$ cat src/rtl/pipe_mux_pkg.sv
// Shared sizing helpers and the stage control record for the pipelined N:1 mux.
package pipe_mux_pkg;

    // Flags that travel with every beat; data and sel widths differ per stage.
    typedef struct packed {
        logic valid;
        logic err;
    } stg_ctl_t;

    function automatic int unsigned clog2(input int unsigned v);
        int unsigned r = 0;
        for (int unsigned i = 0; i < 32; i++) begin
            if ((64'd1 << i) < 64'(v)) r = i + 1;
        end
        return r;
    endfunction

    function automatic int unsigned calc_d(input int unsigned n);
        return (clog2(n) < 1) ? 1 : clog2(n);
    endfunction

    function automatic int unsigned calc_sw(input int unsigned n);
        return calc_d(n);
    endfunction

    function automatic int unsigned calc_l(input int unsigned n, input int unsigned lps);
        return (calc_d(n) + lps - 1) / lps;
    endfunction

    // Select bits still unresolved when a beat enters stage s.
    function automatic int unsigned stg_sel_in(input int unsigned n, input int unsigned lps,
                                               input int unsigned s);
        return calc_d(n) - s * lps;
    endfunction

    function automatic int unsigned stg_lvls(input int unsigned n, input int unsigned lps,
                                             input int unsigned s);
        int unsigned rem;
        rem = stg_sel_in(n, lps, s);
        return (rem < lps) ? rem : lps;
    endfunction

endpackage

$ cat src/rtl/pipe_mux_stg.sv
// One pipeline stage: LVLS combinational 2:1 levels feeding an enable-gated register.
module pipe_mux_stg
    import pipe_mux_pkg::*;
#(
    parameter int unsigned W    = 8,
    parameter int unsigned SI   = 2,
    parameter int unsigned LVLS = 2,
    localparam int unsigned IN_CH  = 1 << SI,
    localparam int unsigned SO     = SI - LVLS,
    localparam int unsigned SOW    = (SO > 0) ? SO : 1,
    localparam int unsigned OUT_CH = 1 << SO
)(
    input  logic                  clk,
    input  logic                  rst_n,
    input  logic                  en,
    input  logic                  in_valid,
    input  logic                  in_err,
    input  logic [IN_CH*W-1:0]    in_data,
    input  logic [SI-1:0]         in_sel,
    output logic                  out_valid,
    output logic                  out_err,
    output logic [OUT_CH*W-1:0]   out_data,
    output logic [SOW-1:0]        out_sel
);

    typedef struct packed {
        stg_ctl_t              ctl;
        logic [OUT_CH*W-1:0]   data;
        logic [SOW-1:0]        sel;
    } stg_t;

    logic [IN_CH*W-1:0] tree [LVLS+1];
    stg_t               d;
    stg_t               q;

    always_comb begin
        for (int unsigned j = 0; j <= LVLS; j++) tree[j] = '0;
        tree[0] = in_data;
        for (int unsigned j = 0; j < LVLS; j++) begin
            for (int unsigned c = 0; c < (IN_CH >> (j + 1)); c++) begin
                tree[j+1][c*W +: W] = in_sel[j] ? tree[j][(2*c+1)*W +: W] : tree[j][2*c*W +: W];
            end
        end
        d.ctl.valid = in_valid;
        d.ctl.err   = in_err;
        d.data      = tree[LVLS][OUT_CH*W-1:0];
        // Consumed bits are shifted out; the last stage keeps a dummy zero bit.
        d.sel       = SOW'(in_sel >> LVLS);
    end

    always_ff @(posedge clk) begin
        if (!rst_n) begin
            q <= '0;
        end else if (en) begin
            q <= d;
        end
    end

    assign out_valid = q.ctl.valid;
    assign out_err   = q.ctl.err;
    assign out_data  = q.data;
    assign out_sel   = q.sel;

endmodule

$ cat src/rtl/pipe_mux_n.sv
// Pipelined N:1 mux with valid/ready flow control and out-of-range select flagging.
// Optional saturating stall counter port enabled by PIPE_MUX_STALL_CNT_EN.
module pipe_mux_n
    import pipe_mux_pkg::*;
#(
    parameter int unsigned N           = 16,
    parameter int unsigned W           = 8,
    parameter int unsigned LVL_PER_STG = 2,
    localparam int unsigned SW         = calc_sw(N)
)(
    input  logic            clk,
    input  logic            rst_n,
    input  logic            in_valid,
    output logic            in_ready,
    input  logic [N*W-1:0]  data_in,
    input  logic [SW-1:0]   sel,
    output logic            out_valid,
    input  logic            out_ready,
    output logic [W-1:0]    data_out,
    output logic            sel_err
`ifdef PIPE_MUX_STALL_CNT_EN
    ,
    output logic [15:0]     stall_cnt
`endif
);

    localparam int unsigned D  = calc_d(N);
    localparam int unsigned L  = calc_l(N, LVL_PER_STG);
    localparam int unsigned NP = 1 << D;

    logic            stall;
    logic            en;
    logic            sel_oor;
    logic [NP*W-1:0] data_pad;

    assign stall    = out_valid && !out_ready;
    assign en       = !stall;
    assign in_ready = en;

    // Padded channels are zero, so an out-of-range select already yields zero data.
    assign data_pad = (NP*W)'(data_in);
    assign sel_oor  = ({1'b0, sel} >= (SW+1)'(N));

    for (genvar s = 0; s < L; s++) begin : g_stg
        localparam int unsigned SI  = stg_sel_in(N, LVL_PER_STG, s);
        localparam int unsigned LV  = stg_lvls(N, LVL_PER_STG, s);
        localparam int unsigned SO  = SI - LV;
        localparam int unsigned SOW = (SO > 0) ? SO : 1;

        logic                    vi;
        logic                    ei;
        logic [(1 << SI)*W-1:0]  di;
        logic [SI-1:0]           si;
        logic                    v;
        logic                    e;
        logic [(1 << SO)*W-1:0]  dat;
        logic [SOW-1:0]          sl;

        if (s == 0) begin : g_head
            assign vi = in_valid;
            assign ei = sel_oor;
            assign di = data_pad;
            assign si = sel;
        end else begin : g_link
            assign vi = g_stg[s-1].v;
            assign ei = g_stg[s-1].e;
            assign di = g_stg[s-1].dat;
            assign si = g_stg[s-1].sl;
        end

        pipe_mux_stg #(
            .W    (W),
            .SI   (SI),
            .LVLS (LV)
        ) u_stg (
            .clk       (clk),
            .rst_n     (rst_n),
            .en        (en),
            .in_valid  (vi),
            .in_err    (ei),
            .in_data   (di),
            .in_sel    (si),
            .out_valid (v),
            .out_err   (e),
            .out_data  (dat),
            .out_sel   (sl)
        );
    end

    assign out_valid = g_stg[L-1].v;
    assign sel_err   = g_stg[L-1].e;
    assign data_out  = g_stg[L-1].dat;

`ifdef PIPE_MUX_STALL_CNT_EN
    always_ff @(posedge clk) begin
        if (!rst_n) begin
            stall_cnt <= '0;
        end else if (stall && (stall_cnt != '1)) begin
            stall_cnt <= stall_cnt + 16'd1;
        end
    end
`endif

endmodule
$ cat config.mk
export PLATFORM = ihp-sg13g2
export DESIGN_NAME = pipe_mux_n
export DESIGN_NICKNAME = d
export VERILOG_FILES = /design/src/rtl/pipe_mux_pkg.sv /design/src/rtl/pipe_mux_stg.sv /design/src/rtl/pipe_mux_n.sv
export SDC_FILE = /design/constraint.sdc
export NUM_CORES = 1
export LEC_CHECK = 0
export BUFFER_PORTS_ARGS = -buffer_cell sg13g2_buf_2
export CELL_PAD_IN_SITES_DETAIL_PLACEMENT = 1
export CELL_PAD_IN_SITES_GLOBAL_PLACEMENT = 1
export CORE_UTILIZATION = 40
export DETAILED_ROUTE_END_ITERATION = 10
export GPL_TIMING_DRIVEN = 0
export PLACE_DENSITY = 0.93
export SLEW_MARGIN = 20
export SYNTH_ARGS = -nofsm -noshare
export SYNTH_HDL_FRONTEND = slang
export SYNTH_SLANG_ARGS = --single-unit
$ cat constraint.sdc
create_clock -name clk -period 0.9 [get_ports clk]
set_input_delay 0.09 -clock clk [delete_from_list [all_inputs] [get_ports clk]]
set_output_delay 0.09 -clock clk [all_outputs]
set_load 0.05 [all_outputs]
==> reports/qor.yml, run 1 <==
final_cell_mix: "buf_2, and2_1, tiehi"
synth-simple-area-share: 0.0787
wl_metal3_um: 6330
arrival_ps: 1020
clk-insertion-delay-late_ps: 230
dp_hpwl_um: 12800
antenna_found_initial: 0
numCtsBuffers: 9
ir_drop_mv: 11.4
drtIter0Drc: 153
drc: 0
r2r_start: "g_stg[1].u_stg.out_valid$_SDFFE_PN0N_"
syn_inst: 196
worst_slack_ps: -6.63
vias_per_cell: 5.60
synth_xor_area_frac: 0
critical_path_buf_inv_count: 3
seq_area_frac_synth: 0.407
outcome: "finished with violations"
slowest_stage: "dfrbpq_2"
utilization: 0.585
grt_pass1_wl_um: 21900
clockBufferDepth: 2
cts.sinks: 44
core-area_um2: 13000
tap_cells: 0
nets: 553
fp-row-count: 30
grt_util_all_layers: 0.0933
drt-wirelength-per-cell_um: 37.1
drt-metal2-wl_um: 8840
violations: "negative setup slack"
cp-end-kind: "flop"
crit_path_start_kind: "flop"
p_leak_uw: 0.356
hp-start: "sel[3]"
maxCapViolCount: 0
cp_max_fo: 8
ff2ff_path_depth: 6
r2r_slack_ps: -7
required_ps: 1010
worst_slew_pin_slew_ps: 253
overflow: 0
power_density_nw_per_um2: 635
io_pins: 147
setup_tns_ps: -17.5
crit_cells: 6
hold_path_end: "g_stg[0].u_stg.out_sel[1]$_SDFFE_PN0N_"
setup_viol: 4
synth_comb_area_leader: "multiplexers"
period_minus_slack_ps: 907
hold_buffers: 0
wl_metal4_um: 474
worstHoldPathType: "in -> reg"
area_growth_pct: 43.6
fmax_mhz: 1100
crit_family: "buffers and inverters"
worstHoldPathCells: 3
yosys_warnings: 1
die_area_um2: 22500
clkTransAtPathRegs_ps: 50
port_buffers: 142
grt_max_degree: 9
grt_setup_unrepaired: "true"
start_util: 0.408
fp.dieW_um: 150
synth-seq-cells: 44
dr.max_layer_used: "Metal4"
drv_fanout: 0
diodes: 0
synth_area_um2: 5300
synth_mux_area_frac: 0.435
slowest_delay_ps: 190
grt_pass1_vias: 2619
place.gp.congestion: 0.580
cts_tree: "built"
crit_path_cell_trace: "nand2b_1 > buf_8 > buf_16 > buf_1 > mux2_1 > and2_1"
rr_endpoint: "g_stg[0].u_stg.out_data[3]$_SDFFE_PN0N_"
firstDrtPassIters: 4
fin_crit_sh: 1.01
synth_compound_area_frac: 0
hold_violations: 0
finalClockSkew_ps: 7.30
root_buffer: "buf_4"
yosysUniqueCellTypes: 12
path_class: "reg -> reg"
vias: 2362
slew_headroom: 0.899
drt-total-wl_um: 15600
mostFrequentLayoutCell: "buf_2"
maxSlewViolCount: 0
htree_levels: 3
drive_gt1_frac: 0.427
syn_area_per_cell_um2: 27.0
die_h_um: 150
ant_nets: 0
## metal layers
layer,global-route usage,up-vias
Metal5,0,-
Metal4,0.000614,0
Metal3,0.131,65
Metal2,0.256,1072
Metal1,-,1225
## worst max path at each step
stage | slack (ps) | end | startpoint
6_report | -7 | g_stg[0].u_stg.out_data[3]$_SDFFE_PN0N_ | g_stg[1].u_stg.out_valid$_SDFFE_PN0N_
5_1_grt | -60 | g_stg[0].u_stg.out_data[6]$_SDFFE_PN0N_ | g_stg[1].u_stg.out_valid$_SDFFE_PN0N_
4_1_cts | -60 | g_stg[0].u_stg.out_data[6]$_SDFFE_PN0N_ | g_stg[1].u_stg.out_valid$_SDFFE_PN0N_
3_5_place_dp | -520 | g_stg[0].u_stg.out_data[6]$_SDFFE_PN0N_ | g_stg[1].u_stg.out_valid$_SDFFE_PN0N_
3_3_place_gp | 50 | g_stg[0].u_stg.out_data[29]$_SDFFE_PN0N_ | sel[1]
2_1_floorplan | 20 | g_stg[0].u_stg.out_data[10]$_SDFFE_PN0N_ | g_stg[1].u_stg.out_valid$_SDFFE_PN0N_
## cells in the mapped netlist
library cell,number,area (um2)
and2_1,44,399
dfrbpq_1,44,2160
mux2_1,43,780
mux4_1,40,1520
buf_1,6,43.5
buf_4,5,72.6
buf_16,4,181
buf_8,4,94.3
buf_2,2,18.1
nand2b_1,2,18.1
tiehi,1,7.26
tielo,1,7.26
## report_power, final
part           internal, uW  total, uW  switching (uW)
clock network           419        894             475
registers              2820       2890            71.5
logic                   669       1050             384
## what timing repair did
item                                    CTS  global route
endpoints found under the hold margin     0             0
pin swaps                                 0             0
setup buffers                             5             5
endpoints found under the setup margin   44            41
gates resized for setup                  35             8
## layout make-up
type	count	area (um2)
tie cells	45	327
repair buffers	168	1760
multi-input cells	129	2720
plain buffers	20	470
fillers	806	5400
clock inverters	4	21.8
clock buffers	12	152
flip-flops and latches	44	2160
## logic make-up (layout without fill, tap and decap cells)
group | after synthesis | after routing
mux | 83 | 83
simple gates | 46 | 46
flops | 44 | 44
other cells | 2 | 45
buf+inv | 21 | 204
## through the flow
| step | power [uW] | cell area [um2] | instances | hold WS [ps] | setup WS (ps) |
|---|---|---|---|---|---|
| 2_1_floorplan | 3530 | 5620 | 239 | 289 | 17.9 |
| 3_3_place_gp | 3820 | 6910 | 381 | 340 | 45.8 |
| 3_5_place_dp | 3900 | 7040 | 398 | 350 | -521 |
| 4_1_cts | 4820 | 7550 | 419 | 117 | -60.9 |
| 5_1_grt | 5000 | 7610 | 422 | 108 | -62.7 |
| 6_report | 4840 | 7610 | 422 | 124 | -6.63 |
## registers in the layout, summed over array words and instances, names as in the netlist
name and cells:
g_stg.u_stg.out_data 40, g_stg.u_stg.out_sel 2, g_stg.u_stg.out_valid 2
## worst register-to-register path, delay by kind of cell (launching register included)
kind,cells,stage delay [ps]
buffers and inverters,3,290
flip-flops,1,190
multiplexers,1,140
AND/OR/NAND/NOR,2,170
(Power assumes the default switching activity.)
==> inputs of run 2 (changes only) <==
--- a/config.mk
+++ b/config.mk
@@ -12,6 +12,7 @@
 export DETAILED_ROUTE_END_ITERATION = 10
 export GPL_TIMING_DRIVEN = 0
 export PLACE_DENSITY = 0.93
+export RECOVER_POWER = 50
 export SLEW_MARGIN = 20
 export SYNTH_ARGS = -nofsm -noshare
 export SYNTH_HDL_FRONTEND = slang
==> run 2 against run 1 <==
The run still ends with negative setup slack unresolved. Non-clock buffer count did not move. Sequential power barely moved. Hold slack got worse by 6.6 ps. Combinational power barely moved. Flip-flop and latch count did not move. Worst setup slack got worse by 1.5 ps. Die area did not move. Critical endpoint is now g_stg[0].u_stg.out_data[6]$_SDFFE_PN0N_.
==> reports/qor.yml, run 2 (synthesis gave the netlist of run 1 again) <==
fin_crit_sh: 1.01  # +0.00168
path_class: "reg -> reg"
violations: "negative setup slack"
overflow: 0  # unchanged
hold_buffers: 0  # unchanged
crit_path_start_kind: "flop"
vias: 2382  # +0.85%
final_cell_mix: "buf_2, and2_1, tiehi"
setup_tns_ps: -28.3  # -10.8 ps
fill_cells: 807  # +0.12%
firstDrtPassIters: 4  # unchanged
arrival_ps: 1020  # about the same
vias_per_cell: 5.64  # +0.85%
grt_util_all_layers: 0.0933  # unchanged
core-area_um2: 13000  # unchanged
grt_setup_unrepaired: "true"
outcome: "finished with violations"
cp-end-kind: "flop"
power_density_nw_per_um2: 637  # +0.30%
hold_slack_ps: 117  # -6.64 ps
clkTransAtPathRegs_ps: 50  # about the same
maxSlewViolCount: 0  # unchanged
root_buffer: "buf_4"
slew_headroom: 0.900  # about the same
mostFrequentLayoutCell: "buf_2"
worst_slew_pin_slew_ps: 252  # -0.785 ps
drv_fanout: 0  # unchanged
clk-insertion-delay-late_ps: 240  # about the same
place.gp.congestion: 0.580  # unchanged
diodes: 0  # unchanged
worstHoldPathType: "in -> reg"
p_leak_uw: 0.357  # about the same
setup_viol: 6  # +2
maxCapViolCount: 0  # unchanged
cts.sinks: 44  # unchanged
drive_gt1_frac: 0.412  # -0.0142
final_area_um2: 7600  # -0.14%
required_ps: 1010  # about the same
finalClockSkew_ps: 6.78  # -0.515 ps
die_h_um: 150  # unchanged
area_growth_pct: 43.4
port_buffers: 142  # unchanged
fmax_mhz: 1100  # -0.17%
antenna_found_initial: 0  # unchanged
fp-row-count: 30  # unchanged
numCtsBuffers: 9  # unchanged
tap_cells: 0  # unchanged
period_minus_slack_ps: 908  # +1.51 ps
largest_reg_flops: 40  # unchanged
cp_max_fo: 8  # unchanged
hold_violations: 0  # unchanged
ir_drop_mv: 12.4  # +9.3%
cts_tree: "built"
start_util: 0.408  # unchanged
drt-total-wl_um: 15700  # +0.38%
fp.dieW_um: 150  # unchanged
dp_hpwl_um: 12800  # unchanged
io_pins: 147  # unchanged
drtIter0Drc: 159  # +3.9%
drt-wirelength-per-cell_um: 37.2  # +0.38%
stdcell_count: 422  # unchanged
grt_max_degree: 9  # unchanged
utilization: 0.584  # -0.000837
ant_nets: 0  # unchanged
wl_metal4_um: 427  # -9.9%
grt_pass1_vias: 2619  # unchanged
drc: 0  # unchanged
die_area_um2: 22500  # unchanged
worst_slack_ps: -8.14  # -1.51 ps
clockBufferDepth: 2  # unchanged
drt-metal2-wl_um: 8950  # +1.2%
place_inst: 398  # unchanged
nets: 553  # unchanged
grt_pass1_wl_um: 21900  # unchanged
placed_area_um2: 7040  # unchanged
htree_levels: 3  # unchanged
wl_metal3_um: 6330  # about the same
==> run 2: cell types whose count changed in the layout (fill, tap and decap cells not counted) <==
| cell | before | now |
|---|---|---|
| buf_2 | 148 | 142 |
| buf_1 | 22 | 28 |
==> run 2: layout make-up <==
class / count / area, um2 / area share
Sequential cell: 44 / 2160 / 0.284
Tie cell: 45 / 327 / 0.0430
Clock inverter: 4 / 21.8 / 0.00286
Clock buffer: 12 / 152 / 0.0200
Multi-Input combinational cell: 129 / 2720 / 0.358
Buffer: 20 / 470 / 0.0618
Timing Repair Buffer: 168 / 1750 / 0.230
==> run 2: path summary, 6_finish.rpt <==
path,from,to,slack (ps),depth (start not counted)
worst min-delay path,sel[3],g_stg[0].u_stg.out_sel[1]$_SDFFE_PN0N_,120,3
worst max-delay path,g_stg[1].u_stg.out_valid$_SDFFE_PN0N_,g_stg[0].u_stg.out_data[6]$_SDFFE_PN0N_,-8,6
worst max register to register,g_stg[1].u_stg.out_valid$_SDFFE_PN0N_,g_stg[0].u_stg.out_data[6]$_SDFFE_PN0N_,-8,6
worst min register to register,g_stg[0].u_stg.out_valid$_SDFFE_PN0N_,g_stg[1].u_stg.out_valid$_SDFFE_PN0N_,370,2
==> run 2: power by group <==
group          switching (uW)  internal, uW
Combinational             383           664
Sequential               71.8          2820
Clock                     487           419
==> run 2: metal layers <==
| metal | GRT usage | part of all wire |
|---|---|---|
| Metal2 | 0.256 | 0.57 |
| Metal3 | 0.131 | 0.40 |
| Metal4 | 0.000614 | 0.027 |
| Metal5 | 0 | 0 |
==> run 2: timing repair <==
item / in CTS / in global routing
gates cloned: 0 / 0
setup endpoints to repair: 44 / 41
resized for setup: 35 / 8
setup buffers: 5 / 5
==> run 2: through the flow <==
stage,total power (uW),setup WS [ps]
global route,5000,-62.7
detailed placement,3900,-521
CTS,4820,-60.9
floorplan,3530,17.9
finish,4840,-8.14
global placement,3820,45.8
==> run 2: critical path, cell delays in order, from the launching register on <==
cell	delay, ps
dfrbpq_2	190
nand2b_1	80
buf_8	120
buf_16	80
buf_16	70
mux2_1	140
and2_1	100
==> inputs of run 3 (changes only) <==
--- a/config.mk
+++ b/config.mk
@@ -8,10 +8,11 @@
 export BUFFER_PORTS_ARGS = -buffer_cell sg13g2_buf_2
 export CELL_PAD_IN_SITES_DETAIL_PLACEMENT = 1
 export CELL_PAD_IN_SITES_GLOBAL_PLACEMENT = 1
-export CORE_UTILIZATION = 40
+export CORE_UTILIZATION = 41
+export CTS_BUF_LIST = sg13g2_buf_8
 export DETAILED_ROUTE_END_ITERATION = 10
 export GPL_TIMING_DRIVEN = 0
-export PLACE_DENSITY = 0.93
+export PLACE_DENSITY = 0.95
 export RECOVER_POWER = 50
 export SLEW_MARGIN = 20
 export SYNTH_ARGS = -nofsm -noshare
==> run 3 against run 2 <==
The flow still finishes with violations (negative setup slack). Hold slack improved by 73 ps. Register-to-register slack got worse by 60 ps. Critical path depth rose by 1. Worst setup slack got worse by 60 ps. Highest routed layer unchanged.
==> reports/qor.yml, run 3 (synthesis gave the netlist of run 1 again) <==
outcome: "finished with violations"
violations: "negative setup slack"
drc: 0  # unchanged
final_cell_mix: "buf_2, and2_1, tiehi"
overflow: 0  # unchanged
hold_violations: 0  # unchanged
cts_tree: "built"
setup_viol: 38  # +32
ir_drop_mv: 7.44  # -40%
largest_reg_flops: 40  # unchanged
drive_gt1_frac: 0.420  # +0.00773
place.gp.congestion: 0.595  # +2.6%
crit_top_cell: "buf_8"
htree_levels: 3  # unchanged
grt_pass1_vias: 2658  # +1.5%
start_util: 0.427  # +0.0194
nets: 553  # unchanged
slowest_delay_ps: 180  # about the same
crit_path_start_kind: "flop"
placed_area_um2: 7040  # unchanged
clk-insertion-delay-late_ps: 170  # -70 ps
maxSlewViolCount: 0  # unchanged
cp-end-kind: "flop"
place_inst: 398  # unchanged
root_buffer: "buf_8"
grt_pass1_wl_um: 21900  # about the same
final_area_um2: 7760  # +2.1%
ant_nets: 0  # unchanged
r2r_start: "g_stg[1].u_stg.out_valid$_SDFFE_PN0N_"
hold_path_end: "g_stg[0].u_stg.out_data[22]$_SDFFE_PN0N_"
arrival_ps: 1020  # about the same
drtIter0Drc: 143  # -10%
firstDrtPassIters: 4  # unchanged
die_h_um: 149  # -0.94%
tap_cells: 0  # unchanged
grt_setup_unrepaired: "true"
drt-total-wl_um: 15700  # -0.13%
worstHoldPathType: "in -> reg"
utilization: 0.625  # +0.0408
dp_slack_ps: -523  # -1.61 ps
r2r_slack_ps: -70  # -60 ps
vias: 2404  # +0.92%
period_minus_slack_ps: 968  # +59.6 ps
crit_path_cell_trace: "nand2b_1 > buf_8 > buf_16 > buf_1 > buf_8 > mux2_1 > and2_1"
antenna_found_initial: 0  # unchanged
path_class: "reg -> reg"
diodes: 0  # unchanged
hold_slack_ps: 190  # +73.2 ps
finalClockSkew_ps: 2.58  # -4.20 ps
mostFrequentLayoutCell: "buf_2"
area_growth_pct: 46.4
clkTransAtPathRegs_ps: 30  # -20 ps
worst_slew_pin_slew_ps: 253  # +1.12 ps
port_buffers: 142  # unchanged
worstHoldPathCells: 2  # -1
io_pins: 147  # unchanged
cp_max_fo: 7  # -1
numCtsBuffers: 9  # unchanged
fin_crit_sh: 1.08  # +0.0662
stdcell_count: 419  # -0.71%
clockBufferDepth: 2  # unchanged
fp.dieW_um: 149  # -0.94%
core-area_um2: 12400  # -4.5%
vias_per_cell: 5.74  # +1.6%
drv_fanout: 0  # unchanged
slew_headroom: 0.899  # about the same
rr_endpoint: "g_stg[0].u_stg.out_data[24]$_SDFFE_PN0N_"
maxCapViolCount: 0  # unchanged
fmax_mhz: 1030  # -6.2%
p_leak_uw: 0.317  # -11%
grt_util_all_layers: 0.0943  # +0.00102
cts.sinks: 44  # unchanged
fp-row-count: 29  # -3.3%
required_ps: 950  # -60 ps
dp_hpwl_um: 12500  # -2.2%
grt_max_degree: 9  # unchanged
slowest_stage: "dfrbpq_2"
power_density_nw_per_um2: 676  # +6.1%
drt-wirelength-per-cell_um: 37.4  # +0.59%
worst_slack_ps: -67.7  # -59.6 ps
die_area_um2: 22100  # -1.9%
ff2ff_path_depth: 7  # +1
hp-start: "rst_n"
==> run 3: cell count changes in the layout (fill, tap and decap cells not counted), sizes merged <==
cell / before / now
buf: 200 / 197
==> run 3: layout make-up <==
type | count | area (um2)
buffer | 21 | 494
clock buffer | 9 | 212
clock inverter | 4 | 21.8
fill | 759 | 4650
multi-input combinational | 129 | 2720
sequential | 44 | 2160
tie | 45 | 327
timing repair buffer | 167 | 1830
==> run 3: worst max-delay path, delay by kind of cell (launching register included) <==
kind                   cells  cell delay [ps]
buffers and inverters      4              330
AND/OR/NAND/NOR            2              190
flip-flops                 1              180
multiplexers               1              140
==> run 3: timing repair <==
| action | 4_1_cts | 5_1_grt |
|---|---|---|
| hold buffers | 0 | 0 |
| pin swaps | 0 | 0 |
| setup endpoints to repair | 44 | 41 |
| setup buffers | 7 | 2 |
| hold endpoints to repair | 0 | 0 |
| gates resized for setup | 35 | 9 |
==> run 3: worst max path at each step <==
stage | from | to | cells after the start
detailed placement | g_stg[1].u_stg.out_valid$_SDFFE_PN0N_ | g_stg[0].u_stg.out_data[7]$_SDFFE_PN0N_ | 7
global route | g_stg[1].u_stg.out_valid$_SDFFE_PN0N_ | g_stg[0].u_stg.out_data[24]$_SDFFE_PN0N_ | 7
global placement | sel[1] | g_stg[0].u_stg.out_data[29]$_SDFFE_PN0N_ | 5
floorplan | g_stg[1].u_stg.out_valid$_SDFFE_PN0N_ | g_stg[0].u_stg.out_data[10]$_SDFFE_PN0N_ | 5
finish | g_stg[1].u_stg.out_valid$_SDFFE_PN0N_ | g_stg[0].u_stg.out_data[24]$_SDFFE_PN0N_ | 7
CTS | g_stg[1].u_stg.out_valid$_SDFFE_PN0N_ | g_stg[0].u_stg.out_data[27]$_SDFFE_PN0N_ | 7
==> run 3: per-stage QoR <==
step / setup TNS, ps / power (uW)
after floorplan: 0 / 3530
after global placement: 0 / 3810
after detailed placement: -17940 / 3890
after CTS: -1080 / 5230
after global routing: -3390 / 5420
final: -1110 / 5250
==> run 3: routing by layer <==
layer,vias to the layer above,GRT usage,wire length [um]
Metal5,-,0,0
Metal4,0,0.00354,444
Metal3,53,0.136,6320
Metal2,1131,0.251,8920
Metal1,1220,-,-
==> run 3: power by group <==
| part | internal [uW] | total [uW] | switching [uW] |
|---|---|---|---|
| clock network | 748 | 1280 | 534 |
| registers | 2830 | 2900 | 69.7 |
| logic | 679 | 1070 | 390 |
| total | 4260 | 5250 | 994 |
